The PDK used here is IHP SG13G2 with a modified .lib file: the timing, capacitance and power values were changed, while the .lef, .gds and wire RC files are unchanged. All results below are for the modified .lib, and differ from what the original PDK gives.

## src/rtl/regfile_pkg.sv

```systemverilog
// Shared widths and the requester identifiers used by the write-back arbiter.
package regfile_pkg;

    localparam int REG_ADDR_W = 5;
    localparam int DATA_W     = 32;
    localparam int NUM_REGS   = 32;
    localparam logic [REG_ADDR_W-1:0] REG_ZERO = 5'd0;

    typedef enum logic {
        REQ_WB = 1'b0,
        REQ_MC = 1'b1
    } req_id_e;

endpackage

```

## src/rtl/regfile_wb_arbiter_scoreboard.sv

```systemverilog
// Busy scoreboard for multi-cycle destinations: set on issue, clear on write-back,
// two combinational lookups and a registered double-issue error pulse.
module reg_scoreboard
    import regfile_pkg::*;
(
    input  logic                  clk_i,
    input  logic                  reset_i,
    input  logic                  set_valid_i,
    input  logic [REG_ADDR_W-1:0] set_reg_i,
    input  logic                  clr_valid_i,
    input  logic [REG_ADDR_W-1:0] clr_reg_i,
    input  logic [REG_ADDR_W-1:0] q1_reg_i,
    input  logic [REG_ADDR_W-1:0] q2_reg_i,
    output logic                  q1_busy_o,
    output logic                  q2_busy_o,
    output logic                  iss_err_o
);

    logic [NUM_REGS-1:0] busy_q, busy_d;
    logic                iss_err_q, iss_err_d;
    logic                clr_same;

    assign clr_same = clr_valid_i && (clr_reg_i == set_reg_i);

    // NOTE: every value is assigned at the top of the block so no path leaves a signal unassigned and infers a latch.
    always_comb begin
        busy_d    = busy_q;
        iss_err_d = 1'b0;
        if (clr_valid_i) begin
            busy_d[clr_reg_i] = 1'b0;
        end
        // The set is applied after the clear so a same-register collision leaves the bit busy.
        if (set_valid_i) begin
            busy_d[set_reg_i] = 1'b1;
            iss_err_d         = busy_q[set_reg_i] && !clr_same;
        end
        busy_d[0] = 1'b0;
    end

    // NOTE: the busy vector is reset as a whole; a stale bit would stall decode forever.
    always_ff @(posedge clk_i) begin
        if (reset_i) begin
            busy_q    <= '0;
            iss_err_q <= 1'b0;
        end else begin
            busy_q    <= busy_d;
            iss_err_q <= iss_err_d;
        end
    end

    assign q1_busy_o = busy_q[q1_reg_i];
    assign q2_busy_o = busy_q[q2_reg_i];
    assign iss_err_o = iss_err_q;

endmodule

```

## src/rtl/regfile_wb_arbiter.sv

```systemverilog
// Two-requester arbiter for the register file write port with starvation escape.
// Optional same-cycle forwarding of the pending write is enabled with WB_BYPASS_EN.
module regfile_wb_arbiter
    import regfile_pkg::*;
#(
    parameter int STARVE_LIMIT = 4,
    parameter int CNT_W        = 4
)
(
    input  logic                  Clk,
    input  logic                  reset,
    input  logic                  req0_valid,
    input  logic [REG_ADDR_W-1:0] req0_reg,
    input  logic [DATA_W-1:0]     req0_data,
    output logic                  req0_ready,
    input  logic                  req1_valid,
    input  logic [REG_ADDR_W-1:0] req1_reg,
    input  logic [DATA_W-1:0]     req1_data,
    output logic                  req1_ready,
    input  logic                  iss_valid,
    input  logic [REG_ADDR_W-1:0] iss_reg,
    input  logic [REG_ADDR_W-1:0] q1_reg,
    input  logic [REG_ADDR_W-1:0] q2_reg,
    output logic                  q1_busy,
    output logic                  q2_busy,
    output logic                  iss_err,
    output logic                  RegWrite,
    output logic [REG_ADDR_W-1:0] WriteReg,
    output logic [DATA_W-1:0]     WriteData
`ifdef WB_BYPASS_EN
    ,
    output logic                  fwd1_hit,
    output logic                  fwd2_hit,
    output logic [DATA_W-1:0]     fwd1_data,
    output logic [DATA_W-1:0]     fwd2_data
`endif
);

    localparam logic [CNT_W-1:0] LIMIT = CNT_W'(STARVE_LIMIT);

    logic [CNT_W-1:0]      starve_cnt_q, starve_cnt_d;
    logic                  reg_write_q, reg_write_d;
    logic [REG_ADDR_W-1:0] write_reg_q, write_reg_d;
    logic [DATA_W-1:0]     write_data_q, write_data_d;
    logic                  grant_any;
    req_id_e               grant_id;
    logic [REG_ADDR_W-1:0] win_reg;
    logic [DATA_W-1:0]     win_data;

    always_comb begin
        grant_any = 1'b0;
        grant_id  = REQ_WB;
        if (!reset) begin
            if (req1_valid && starve_cnt_q == LIMIT) begin
                grant_any = 1'b1;
                grant_id  = REQ_MC;
            end else if (req0_valid) begin
                grant_any = 1'b1;
                grant_id  = REQ_WB;
            end else if (req1_valid) begin
                grant_any = 1'b1;
                grant_id  = REQ_MC;
            end
        end
    end

    assign req0_ready = grant_any && (grant_id == REQ_WB);
    assign req1_ready = grant_any && (grant_id == REQ_MC);
    assign win_reg    = (grant_id == REQ_MC) ? req1_reg  : req0_reg;
    assign win_data   = (grant_id == REQ_MC) ? req1_data : req0_data;

    always_comb begin
        starve_cnt_d = '0;
        if (req1_valid && !req1_ready) begin
            starve_cnt_d = (starve_cnt_q == LIMIT) ? starve_cnt_q : starve_cnt_q + CNT_W'(1);
        end
        // A write to register 0 is accepted but never reaches the register file.
        reg_write_d  = grant_any && (win_reg != REG_ZERO);
        write_reg_d  = reg_write_d ? win_reg  : write_reg_q;
        write_data_d = reg_write_d ? win_data : write_data_q;
    end

    // NOTE: registered state uses non-blocking assignments so every flop samples pre-edge values.
    always_ff @(posedge Clk) begin
        if (reset) begin
            starve_cnt_q <= '0;
            reg_write_q  <= 1'b0;
            write_reg_q  <= '0;
            write_data_q <= '0;
        end else begin
            starve_cnt_q <= starve_cnt_d;
            reg_write_q  <= reg_write_d;
            write_reg_q  <= write_reg_d;
            write_data_q <= write_data_d;
        end
    end

    assign RegWrite  = reg_write_q;
    assign WriteReg  = write_reg_q;
    assign WriteData = write_data_q;

    reg_scoreboard u_scoreboard (
        .clk_i       (Clk),
        .reset_i     (reset),
        .set_valid_i (iss_valid),
        .set_reg_i   (iss_reg),
        .clr_valid_i (req1_ready),
        .clr_reg_i   (req1_reg),
        .q1_reg_i    (q1_reg),
        .q2_reg_i    (q2_reg),
        .q1_busy_o   (q1_busy),
        .q2_busy_o   (q2_busy),
        .iss_err_o   (iss_err)
    );

`ifdef WB_BYPASS_EN
    assign fwd1_hit  = reg_write_q && (write_reg_q == q1_reg) && (q1_reg != REG_ZERO);
    assign fwd2_hit  = reg_write_q && (write_reg_q == q2_reg) && (q2_reg != REG_ZERO);
    assign fwd1_data = write_data_q;
    assign fwd2_data = write_data_q;
`endif

endmodule

```

## config.mk

```make
export PLATFORM = ihp-sg13g2
export DESIGN_NAME = regfile_wb_arbiter
export DESIGN_NICKNAME = d
export VERILOG_FILES = /design/src/rtl/regfile_pkg.sv /design/src/rtl/regfile_wb_arbiter_scoreboard.sv /design/src/rtl/regfile_wb_arbiter.sv
export SDC_FILE = /design/constraint.sdc
export NUM_CORES = 1
export LEC_CHECK = 0
export ABC_AREA = 1
export BUFFER_PORTS_ARGS = -buffer_cell sg13g2_buf_4
export CAP_MARGIN = 5
export CORE_ASPECT_RATIO = 0.75
export CORE_MARGIN = 17
export CORE_UTILIZATION = 55
export CTS_CLUSTER_SIZE = 4
export DETAILED_ROUTE_END_ITERATION = 10
export LIB_FILES = /design/modified/sg13g2_stdcell_typ_1p20V_25C.lib
export PLACE_DENSITY = 0.81
export SETUP_SLACK_MARGIN = 0.1
export SYNTH_ARGS = -nofsm -noshare
export SYNTH_HDL_FRONTEND = slang
export SYNTH_SLANG_ARGS = --single-unit
```

## constraint.sdc

```tcl
create_clock -name Clk -period 2.4 [get_ports Clk]
set_input_delay 0 -clock Clk [delete_from_list [all_inputs] [get_ports Clk]]
set_output_delay 0 -clock Clk [all_outputs]
set_load 0.02 [all_outputs]
```

## ihp-sg13g2_excerpts/config.mk

```make
# Some lines of ihp-sg13g2/config.mk
# A value set with ?= is a default, which the design's own settings replace.
export DONT_USE_CELLS += \
sg13g2_lgcp_1 \
sg13g2_sighold \
sg13g2_slgcp_1 \
sg13g2_dfrbp_2
export IO_PLACER_V ?= Metal2
export IO_PLACER_H ?= Metal3
export CORE_MARGIN ?= 17.5
export PLACE_DENSITY ?= 0.65
export MIN_ROUTING_LAYER    ?= Metal2
export MAX_ROUTING_LAYER    ?= Metal5
```

## ihp-sg13g2_excerpts/tech.lef

```lef
# Some lines of ihp-sg13g2/lef/sg13g2_tech.lef
LAYER Metal1
  TYPE ROUTING ;
  DIRECTION HORIZONTAL ;
  PITCH 0.42 ;
  WIDTH 0.16 ;
END Metal1
LAYER Metal2
  TYPE ROUTING ;
  DIRECTION VERTICAL ;
  PITCH 0.48 ;
  WIDTH 0.20 ;
END Metal2
LAYER Metal3
  TYPE ROUTING ;
  DIRECTION HORIZONTAL ;
  PITCH 0.42 ;
  WIDTH 0.20 ;
END Metal3
LAYER Metal4
  TYPE ROUTING ;
  DIRECTION VERTICAL ;
  PITCH 0.48 ;
  WIDTH 0.20 ;
END Metal4
LAYER Metal5
  TYPE ROUTING ;
  DIRECTION HORIZONTAL ;
  PITCH 0.42 ;
  WIDTH 0.20 ;
END Metal5
# Some lines of ihp-sg13g2/lef/sg13g2_stdcell.lef
SITE CoreSite
  CLASS CORE ;
  SIZE 0.48 BY 3.78 ;
END CoreSite
```

## ihp-sg13g2_excerpts/setRC.tcl

```tcl
# Some lines of ihp-sg13g2/setRC.tcl
# Resistance in kohm and capacitance in pF, per um of wire. Final timing uses extracted values instead.
set_layer_rc -layer Metal2 -resistance 2.53519E-03 -capacitance 1.69121E-04
set_layer_rc -layer Metal3 -resistance 1.54329E-03 -capacitance 1.82832E-04
set_layer_rc -layer Metal4 -resistance 6.31424E-04 -capacitance 1.66454E-04
set_layer_rc -layer Metal5 -resistance 6.84051E-04 -capacitance 8.57431E-05
set_wire_rc -signal -resistance 2.07259E-03 -capacitance 1.73072E-04
set_wire_rc -clock -resistance 2.48603E-03 -capacitance 1.44812E-04
```

## ihp-sg13g2_excerpts/modified/cells.lib

```liberty
/* modified .lib: these are not the original PDK's values */
/* Excerpt of the modified library that the flow read. Cells: for some kinds of gate, the type with
   the most total area after synthesis. Some cells of the worst setup path after layout are
   included. Delay tables are given for some arcs of that path, cut to the rows and columns near its
   slews and loads. Of an arc's conditions, only those that set its delay on the path are kept.
   Further tables are examples, with their first few index points only. Other cells, attributes and
   tables are omitted. */
/* /design/modified/sg13g2_stdcell_typ_1p20V_25C.lib (modified) */
library (sg13g2_stdcell_typ_1p20V_25C) {
  delay_model : table_lookup;
  capacitive_load_unit (1,pf);
  leakage_power_unit : "1pW";
  time_unit : "1ns";
  voltage_unit : "1V";
  input_threshold_pct_fall : 50;
  input_threshold_pct_rise : 50;
  nom_voltage : 1.2;
  output_threshold_pct_fall : 50;
  output_threshold_pct_rise : 50;
  slew_lower_threshold_pct_fall : 20;
  slew_lower_threshold_pct_rise : 20;
  slew_upper_threshold_pct_fall : 80;
  slew_upper_threshold_pct_rise : 80;
  power_lut_template (POWER_7x7ds1) {
    variable_1 : input_transition_time;
    variable_2 : total_output_net_capacitance;
  }
  lu_table_template (TIMING_DELAY_7x7ds1) {
    variable_1 : input_net_transition;
    variable_2 : total_output_net_capacitance;
  }
  power_lut_template (passive_POWER_7x1ds1) {
    variable_1 : input_transition_time;
  }
  cell (sg13g2_a21oi_1) {
    area : 9.072;
    cell_leakage_power : 140.807;
    pin (Y) {
      direction : "output";
      function : "!((A1*A2)+B1)";
      timing () {
        related_pin : "B1";
        timing_sense : negative_unate;
        timing_type : combinational;
        when : "(A1 * !A2)";
        cell_rise (TIMING_DELAY_7x7ds1) {
          index_1 ("0.0186, 0.0966");
          index_2 ("0.001, 0.0234");
          values ( \
            "0.0243385, 0.0978351", \
            "0.0393108, 0.117215" \
          );
        }
      }
      internal_power () {
        related_pin : "B1";
        rise_power (POWER_7x7ds1) {
          index_1 ("0.0186, 0.0966, 0.174");
          index_2 ("0.001, 0.0234, 0.039");
          values ( \
            "0.00260164, 0.00312072, 0.00307284", \
            "0.00253268, 0.00283201, 0.00288773", \
            "0.00271133, 0.0027432, 0.00281223" \
          );
        }
      }
    }
    pin (A1) {
      direction : "input";
      capacitance : 0.00277281;
    }
    pin (A2) {
      direction : "input";
      capacitance : 0.00280553;
    }
    pin (B1) {
      direction : "input";
      capacitance : 0.00264803;
    }
  }
  cell (sg13g2_and2_1) {
    area : 9.072;
    cell_leakage_power : 194.03;
    pin (X) {
      direction : "output";
      function : "(A*B)";
      timing () {
        related_pin : "A";
        timing_sense : positive_unate;
        timing_type : combinational;
        cell_rise (TIMING_DELAY_7x7ds1) {
          index_1 ("0.0186, 0.0966, 0.174");
          index_2 ("0.001, 0.0234, 0.039");
          values ( \
            "0.0364636, 0.0742951, 0.0983318", \
            "0.054168, 0.0925348, 0.11653", \
            "0.065786, 0.104607, 0.128726" \
          );
        }
      }
    }
    pin (A) {
      direction : "input";
      capacitance : 0.00216118;
    }
    pin (B) {
      direction : "input";
      capacitance : 0.0021557;
    }
  }
  cell (sg13g2_buf_1) {
    area : 7.2576;
    cell_leakage_power : 140.103;
    pin (X) {
      direction : "output";
      function : "A";
    }
    pin (A) {
      direction : "input";
      capacitance : 0.00226339;
    }
  }
  cell (sg13g2_buf_4) {
    area : 14.5152;
    pin (X) {
      direction : "output";
      function : "A";
      timing () {
        related_pin : "A";
        timing_sense : positive_unate;
        timing_type : combinational;
        cell_fall (TIMING_DELAY_7x7ds1) {
          index_1 ("0.0186, 0.0966");
          index_2 ("0.001, 0.0936, 0.156");
          values ( \
            "0.0487068, 0.0987839, 0.126406", \
            "0.0778792, 0.128743, 0.156488" \
          );
        }
      }
    }
    pin (A) {
      direction : "input";
      capacitance : 0.00370215;
    }
  }
  cell (sg13g2_dfrbpq_1) {
    area : 48.9888;
    cell_leakage_power : 740.248;
    pin (Q) {
      direction : "output";
      function : "IQ";
      timing () {
        related_pin : "CLK";
        timing_sense : non_unate;
        timing_type : rising_edge;
        cell_rise (TIMING_DELAY_7x7ds1) {
          index_1 ("0.0186, 0.0966, 0.174");
          index_2 ("0.001, 0.0234, 0.039");
          values ( \
            "0.132865, 0.188323, 0.225141", \
            "0.164801, 0.220747, 0.257664", \
            "0.186619, 0.242462, 0.27937" \
          );
        }
      }
    }
    pin (CLK) {
      direction : "input";
      capacitance : 0.00218805;
      internal_power () {
        rise_power (passive_POWER_7x1ds1) {
          index_1 ("0.0186, 0.0966");
          values ( \
            "0.0171225, 0.0165238" \
          );
        }
      }
    }
    pin (D) {
      direction : "input";
      capacitance : 0.0011215;
    }
    pin (RESET_B) {
      direction : "input";
      capacitance : 0.00401846;
    }
    ff (IQ,IQN) {
      clear : "RESET_B'";
      clocked_on : "CLK";
      next_state : "D";
    }
  }
  cell (sg13g2_dlygate4sd3_1) {
    area : 16.3296;
    pin (X) {
      direction : "output";
      function : "A";
      timing () {
        related_pin : "A";
        timing_sense : positive_unate;
        timing_type : combinational;
        cell_rise (TIMING_DELAY_7x7ds1) {
          index_1 ("0.0186, 0.0966");
          index_2 ("0.001, 0.0234");
          values ( \
            "0.26914, 0.329905", \
            "0.300822, 0.361617" \
          );
        }
        cell_fall (TIMING_DELAY_7x7ds1) {
          index_1 ("0.0186, 0.0966");
          index_2 ("0.001, 0.0234");
          values ( \
            "0.279965, 0.340901", \
            "0.313619, 0.374535" \
          );
        }
      }
    }
    pin (A) {
      direction : "input";
      capacitance : 0.00150175;
    }
  }
  cell (sg13g2_inv_1) {
    area : 5.4432;
    cell_leakage_power : 108.366;
    pin (Y) {
      direction : "output";
      function : "!(A)";
      internal_power () {
        related_pin : "A";
        rise_power (POWER_7x7ds1) {
          index_1 ("0.0186, 0.0966");
          index_2 ("0.001, 0.0234");
          values ( \
            "0.00244458, 0.00314357", \
            "0.00244385, 0.00275447" \
          );
        }
      }
    }
    pin (A) {
      direction : "input";
      capacitance : 0.00255203;
    }
  }
  cell (sg13g2_inv_8) {
    area : 18.144;
    pin (Y) {
      direction : "output";
      function : "!(A)";
      timing () {
        related_pin : "A";
        timing_sense : negative_unate;
        timing_type : combinational;
        cell_rise (TIMING_DELAY_7x7ds1) {
          index_1 ("0.0186, 0.0966");
          index_2 ("0.001, 0.1872");
          values ( \
            "0.0135553, 0.0702412", \
            "0.0249412, 0.105422" \
          );
        }
      }
    }
    pin (A) {
      direction : "input";
      capacitance : 0.0199811;
    }
  }
  cell (sg13g2_nand2_1) {
    area : 7.2576;
    cell_leakage_power : 146.242;
    pin (Y) {
      direction : "output";
      function : "!(A*B)";
    }
    pin (A) {
      direction : "input";
      capacitance : 0.00207787;
    }
    pin (B) {
      direction : "input";
      capacitance : 0.00214425;
    }
  }
  cell (sg13g2_nand2_2) {
    area : 10.8864;
    pin (Y) {
      direction : "output";
      function : "!(A*B)";
      timing () {
        related_pin : "A";
        timing_sense : negative_unate;
        timing_type : combinational;
        cell_fall (TIMING_DELAY_7x7ds1) {
          index_1 ("0.0186, 0.0966");
          index_2 ("0.001, 0.0468, 0.078");
          values ( \
            "0.0266486, 0.123348, 0.187186", \
            "0.0467176, 0.16309, 0.227703" \
          );
        }
      }
    }
    pin (A) {
      direction : "input";
      capacitance : 0.00402597;
    }
    pin (B) {
      direction : "input";
      capacitance : 0.00411345;
    }
  }
  cell (sg13g2_nor2b_1) {
    area : 9.072;
    cell_leakage_power : 182.361;
    pin (Y) {
      direction : "output";
      function : "!(A+!B_N)";
    }
    pin (A) {
      direction : "input";
      capacitance : 0.00289425;
    }
    pin (B_N) {
      direction : "input";
      capacitance : 0.00224327;
    }
  }
  cell (sg13g2_nor2b_2) {
    area : 12.7008;
    pin (Y) {
      direction : "output";
      function : "!(A+!B_N)";
      timing () {
        related_pin : "B_N";
        timing_sense : positive_unate;
        timing_type : combinational;
        cell_rise (TIMING_DELAY_7x7ds1) {
          index_1 ("0.0186, 0.0966");
          index_2 ("0.001, 0.0468, 0.078");
          values ( \
            "0.0408498, 0.111271, 0.157966", \
            "0.0606237, 0.131106, 0.177949" \
          );
        }
      }
    }
    pin (A) {
      direction : "input";
      capacitance : 0.00561493;
    }
    pin (B_N) {
      direction : "input";
      capacitance : 0.00265367;
    }
  }
  cell (sg13g2_o21ai_1) {
    area : 9.072;
    cell_leakage_power : 112.71;
    pin (Y) {
      direction : "output";
      function : "!((A1+A2)*B1)";
      timing () {
        related_pin : "A1";
        timing_sense : negative_unate;
        timing_type : combinational;
        cell_rise (TIMING_DELAY_7x7ds1) {
          index_1 ("0.0186, 0.0966");
          index_2 ("0.001, 0.0234, 0.039");
          values ( \
            "0.051468, 0.172193, 0.254858", \
            "0.0734182, 0.197145, 0.280027" \
          );
        }
      }
    }
    pin (A1) {
      direction : "input";
      capacitance : 0.0034727;
    }
    pin (A2) {
      direction : "input";
      capacitance : 0.00344082;
    }
    pin (B1) {
      direction : "input";
      capacitance : 0.00330592;
    }
  }
  cell (sg13g2_tiehi) {
    area : 7.2576;
    cell_leakage_power : 55.1628;
    pin (L_HI) {
      direction : "output";
      function : "1";
    }
  }
  cell (sg13g2_xnor2_1) {
    area : 14.5152;
    cell_leakage_power : 358.371;
    pin (Y) {
      direction : "output";
      function : "!(A^B)";
      timing () {
        related_pin : "A";
        timing_sense : non_unate;
        timing_type : combinational;
        cell_rise (TIMING_DELAY_7x7ds1) {
          index_1 ("0.0186, 0.0966");
          index_2 ("0.001, 0.0234, 0.039");
          values ( \
            "0.0369893, 0.126762, 0.187916", \
            "0.0557177, 0.148636, 0.210038" \
          );
        }
      }
    }
    pin (A) {
      direction : "input";
      capacitance : 0.00573423;
    }
    pin (B) {
      direction : "input";
      capacitance : 0.00519008;
    }
  }
}
```

(results with the modified .lib)
==> Use of the excerpt's cells after synthesis <==
{ "synth_cells_by_type": {"columns": ["lib_cell", "count", "total_area_um2"], "rows": [
  ["dfrbpq_1", 74, 3625.2],
  ["a21oi_1", 148, 1342.7],
  ["inv_1", 132, 718.5],
  ["nor2b_1", 72, 653.2],
  ["nor2b_2", 31, 393.7],
  ["nand2_1", 49, 355.6],
  ["buf_1", 30, 217.7],
  ["o21ai_1", 15, 136.1],
  ["xnor2_1", 4, 58.1],
  ["and2_1", 2, 18.1],
  ["inv_8", 1, 18.1],
  ["nand2_2", 1, 10.9],
  ["tiehi", 1, 7.3],
  ["types not in the excerpt (14)", 161, 1978.8],
  ["total", 721, 9534.0]
]} }

==> Slew, load and delay along the final worst setup path <==
Loads are pin plus wire capacitance. Wire resistance can move a delay away from a plain table lookup.
{ "layout_launch": {"kind": "input to register", "port_arrival_ns": 0.0000} }
{ "layout_path_arcs": {"columns": ["lib_cell", "pins", "edges", "wire_delay_in_ns", "input_slew_ns", "load_cap_pF", "arc_delay_ns"], "rows": [
  ["dlygate4sd3_1", "A -> X", "fall -> fall", 0.0000, 0.0001, 0.0086, 0.2925],
  ["buf_4", "A -> X", "fall -> fall", 0.0002, 0.0411, 0.0662, 0.0915],
  ["inv_8", "A -> Y", "fall -> rise", 0.0018, 0.0508, 0.0131, 0.0226],
  ["nand2_2", "A -> Y", "rise -> fall", 0.0002, 0.0166, 0.0215, 0.0692],
  ["inv_2", "A -> Y", "fall -> rise", 0.0002, 0.0699, 0.0063, 0.0314],
  ["nor2b_2", "B_N -> Y", "rise -> rise", 0.0000, 0.0242, 0.0318, 0.0894],
  ["buf_1", "A -> X", "rise -> rise", 0.0004, 0.0784, 0.0297, 0.1239],
  ["buf_1", "A -> X", "rise -> rise", 0.0003, 0.0991, 0.0428, 0.1581],
  ["buf_1", "A -> X", "rise -> rise", 0.0019, 0.1400, 0.0376, 0.1565],
  ["buf_1", "A -> X", "rise -> rise", 0.0007, 0.1241, 0.0326, 0.1423],
  ["nor2b_1", "A -> Y", "rise -> fall", 0.0004, 0.1083, 0.0040, 0.0289],
  ["a21oi_1", "B1 -> Y", "fall -> rise", 0.0000, 0.0188, 0.0116, 0.0591],
  ["dlygate4sd3_1", "A -> X", "rise -> rise", 0.0003, 0.0666, 0.0106, 0.3147],
  ["nor2b_2", "B_N -> Y", "rise -> rise", 0.0003, 0.0485, 0.0092, 0.0610],
  ["nor3_2", "C -> Y", "rise -> fall", 0.0001, 0.0378, 0.0034, 0.0158]
]} }
{ "layout_capture": {"arrival_time_ns": 1.6638, "t_required_ns": 2.5225, "slack_ns": 0.8587} }

(results with the modified .lib)
==> summary.md <==
| Metric | Value |
|---|---|
| CTS tree | `done` |
| Reg2Reg Setup Slack | `870 ps` |
| Fillcell total | `625` |
| Clk pin slew, worst setup/hold paths | `20 ps` |
| CORE AREA | `16600 µm²` |
| VDD IR-drop max | `7.28 mV` |
| Max-slew violation total from the final report | `0` |
| Startpoint types | `input port` |
| WHS Path Cells | `5` |
| RR Endpoint | `WriteData[26]` |
| Lkg Pwr | `373 nW` |
| Final Setup Violations | `0` |
| Crit path required time | `2520 ps` |
| # DRC | `0` |
| Final net count | `1113` |
| HP Class | `in -> reg` |
| Setup TNS | `0 ps` |
| Clk sinks | `74` |
| Clock Skew | `4.42 ps` |
| Tap Count | `0` |
| Period minus WS final | `1540 ps` |
| Die width | `186 µm` |
| Routed WL | `26700 µm` |
| Final Util | `0.829` |
| WL Metal2 | `14000 µm` |
| Fin crit share | `0.642` |
| Failing checks | `fanout limit` |
| WL/cell | `26.1 µm` |
| Final Hold Viols | `0` |
| Detailed-route vias per instance | `5.80` |
| Pre-antenna DRT Iters | `5` |
| Synthesized area per cell | `13.2 µm²` |
| CP Class | `in -> reg` |
| Fmax | `649 MHz` |
| Crit. End Element | `flip-flop` |
| Inserted Clock Buffers | `17` |
| Top Ports | `137` |
| Share of the synthesized area in the top cell type | `0.380` |
| Register bit total from synthesis | `74` |
| Post-synth top area cell | `dfrbpq_1` |
| Synth warn | `1` |
| Max cap viols | `0` |
| Share of cells above drive strength 1 | `0.229` |
| Ant diodes | `0` |
| Global route total overflow | `0` |
| Final Wtd Congestion | `0.537` |
| Setup bufs post-CTS | `0` |
| Die Y | `148 µm` |
| 1st-iter DRT viols | `536` |
| HP Start | `req0_valid` |
| Synth area leaders | `dfrbpq_1 38%, a21oi_1 14%, inv_1 7.5%, nor2b_1 6.9%, nor3_2 6.2%` |
| Commonest non-fill, non-tap cell in the layout | `a21oi_1` |
| RSZ-0062 raised after global routing | `false` |
| Post-route ant nets | `0` |
| Register area share after synthesis | `0.380` |
| Worst r2r path cells | `13` |
| Die ar. | `27500 µm²` |
| WL Metal3 | `10800 µm` |
| H-tree levels | `4` |
| Status | `finished, violations left` |
| Input/output buffers | `136` |
| CTS max path bufs | `2` |
| Syn Inst Count | `721` |
| Least-Margin Pin Slew | `381 ps` |
| Via Count | `5937` |
| Ys flop type | `dfrbpq_1` |
| First-pass GRT wire length | `40900 µm` |
| Largest net degree at the start of global routing | `17` |
| Library cells used by synthesis | `27` |
| Pwr Density | `407 nW/µm²` |
| Critical-path maximum fanout | `8` |
| Clock latency on the worst-skew pair | `220 ps` |
| Metal4 wire len | `1710 µm` |
| DP HPWL | `18900 µm` |
| Total track usage | `0.131` |
| Initial Util | `0.573` |
| Number of global-route vias before repair | `5810` |
| Crit path DAT | `1660 ps` |
| P&R area growth vs syn | `44.6%` |
| Slew HR | `0.848` |
| Max-fanout violation count | `1` |
| FF-to-FF Start | `starve_cnt_q[2]` |
| Most frequent cells in the layout | `148 x a21oi_1, 136 x buf_4, 132 x inv_1, 76 x dlygate4sd3_1` |
| Clock root buffer | `buf_8` |
| Placement row count | `29` |
| Min-Delay Endpoint | `starve_cnt_q[0]` |
| Initial antenna violation count | `0` |
| Post-Syn Area | `9530 µm²` |
## sequential cells by signal, indices dropped and copies added (netlist names)
name and count:
u_scoreboard.iss_err_o 1, u_scoreboard.busy_q 31, RegWrite 1, starve_cnt_q 4, WriteReg 5, WriteData 32
## where the power goes
group          internal (mW)  switching (mW)  total (mW)
clock                   1.69           0.404        2.09
sequential              2.70          0.0237        2.73
combinational          0.496           0.293       0.789
total                   4.89           0.721        5.61
## synth_stat cells (4+ instances only)
| library cell | n |
|---|---|
| buf_1 | 30 |
| nand2_1 | 49 |
| xnor2_1 | 4 |
| a221oi_1 | 4 |
| o21ai_1 | 15 |
| nor3_1 | 42 |
| nor2_1 | 30 |
| nor2b_1 | 72 |
| a21oi_1 | 148 |
| nor2_2 | 5 |
| nor3_2 | 36 |
| a22oi_1 | 19 |
| inv_1 | 132 |
| dfrbpq_1 | 74 |
| nor2b_2 | 31 |
| buf_8 | 8 |
## kinds of logic (layout without fill, tap and decap cells)
logic type | after synthesis | in the layout | synth area share
AOI/OAI and AO/OA | 188 | 188 | 0.186
xor gates and xnor gates | 6 | 6 | 0.00913
buffers and inverters | 179 | 408 | 0.138
DFF | 74 | 74 | 0.380
and+or+nand+nor | 273 | 273 | 0.286
other | 1 | 74 | 0.000761
## worst max-delay path by stage
stage                    startpoint             to  slack [ps]  cells after the start
global placement    starve_cnt_q[2]  WriteData[30]        1190                     15
floorplan           starve_cnt_q[2]  WriteData[10]        1630                     14
detailed placement  starve_cnt_q[2]  WriteData[26]        1130                     15
finish                        reset  WriteData[26]         860                     15
CTS                 starve_cnt_q[2]  WriteData[26]         980                     12
global route        starve_cnt_q[2]  WriteData[26]         740                     13
## metal layers
metal	global-route usage	share of wire	up-vias
Metal3	0.191	0.41	302
Metal4	0.00843	0.064	6
Metal2	0.338	0.53	2726
Metal1	-	-	2903
Metal5	0.00271	0.0056	-
## what timing repair did
item,in CTS,in global routing
resized for setup,0,0
endpoints found under the hold margin,64,0
setup endpoints to repair,0,0
hold buffers,76,0
## critical path, stage by stage
cell and delay [ps]:
dlygate4sd3_1 290, buf_4 90, inv_8 20, nand2_2 70, inv_2 30, nor2b_2 90
buf_1 120, buf_1 160, buf_1 160, buf_1 140, nor2b_1 30, a21oi_1 60
dlygate4sd3_1 310, nor2b_2 60, nor3_2 20
## stage by stage
step / hold slack [ps] / instances / setup WS, ps / total power [mW] / cell area [µm²]
after global routing: 18.8 / 1023 / 743 / 5.72 / 13800
after detailed placement: 133 / 924 / 1130 / 3.36 / 11800
after global placement: 136 / 924 / 1190 / 3.35 / 11800
after CTS: 2.32 / 1023 / 977 / 5.58 / 13800
final: 16.4 / 1023 / 859 / 5.61 / 13800
after floorplan: 63.4 / 794 / 1630 / 3.11 / 10100
## layout make-up
class	count	area [µm²]	share of cell area
multi-input cells	467	4580	0.332
inverters	136	758	0.0550
repair buffers	249	3490	0.253
clock buffers	23	793	0.0575
flip-flops and latches	74	3630	0.263
tie cells	74	537	0.0390
(Power assumes the default switching activity.)
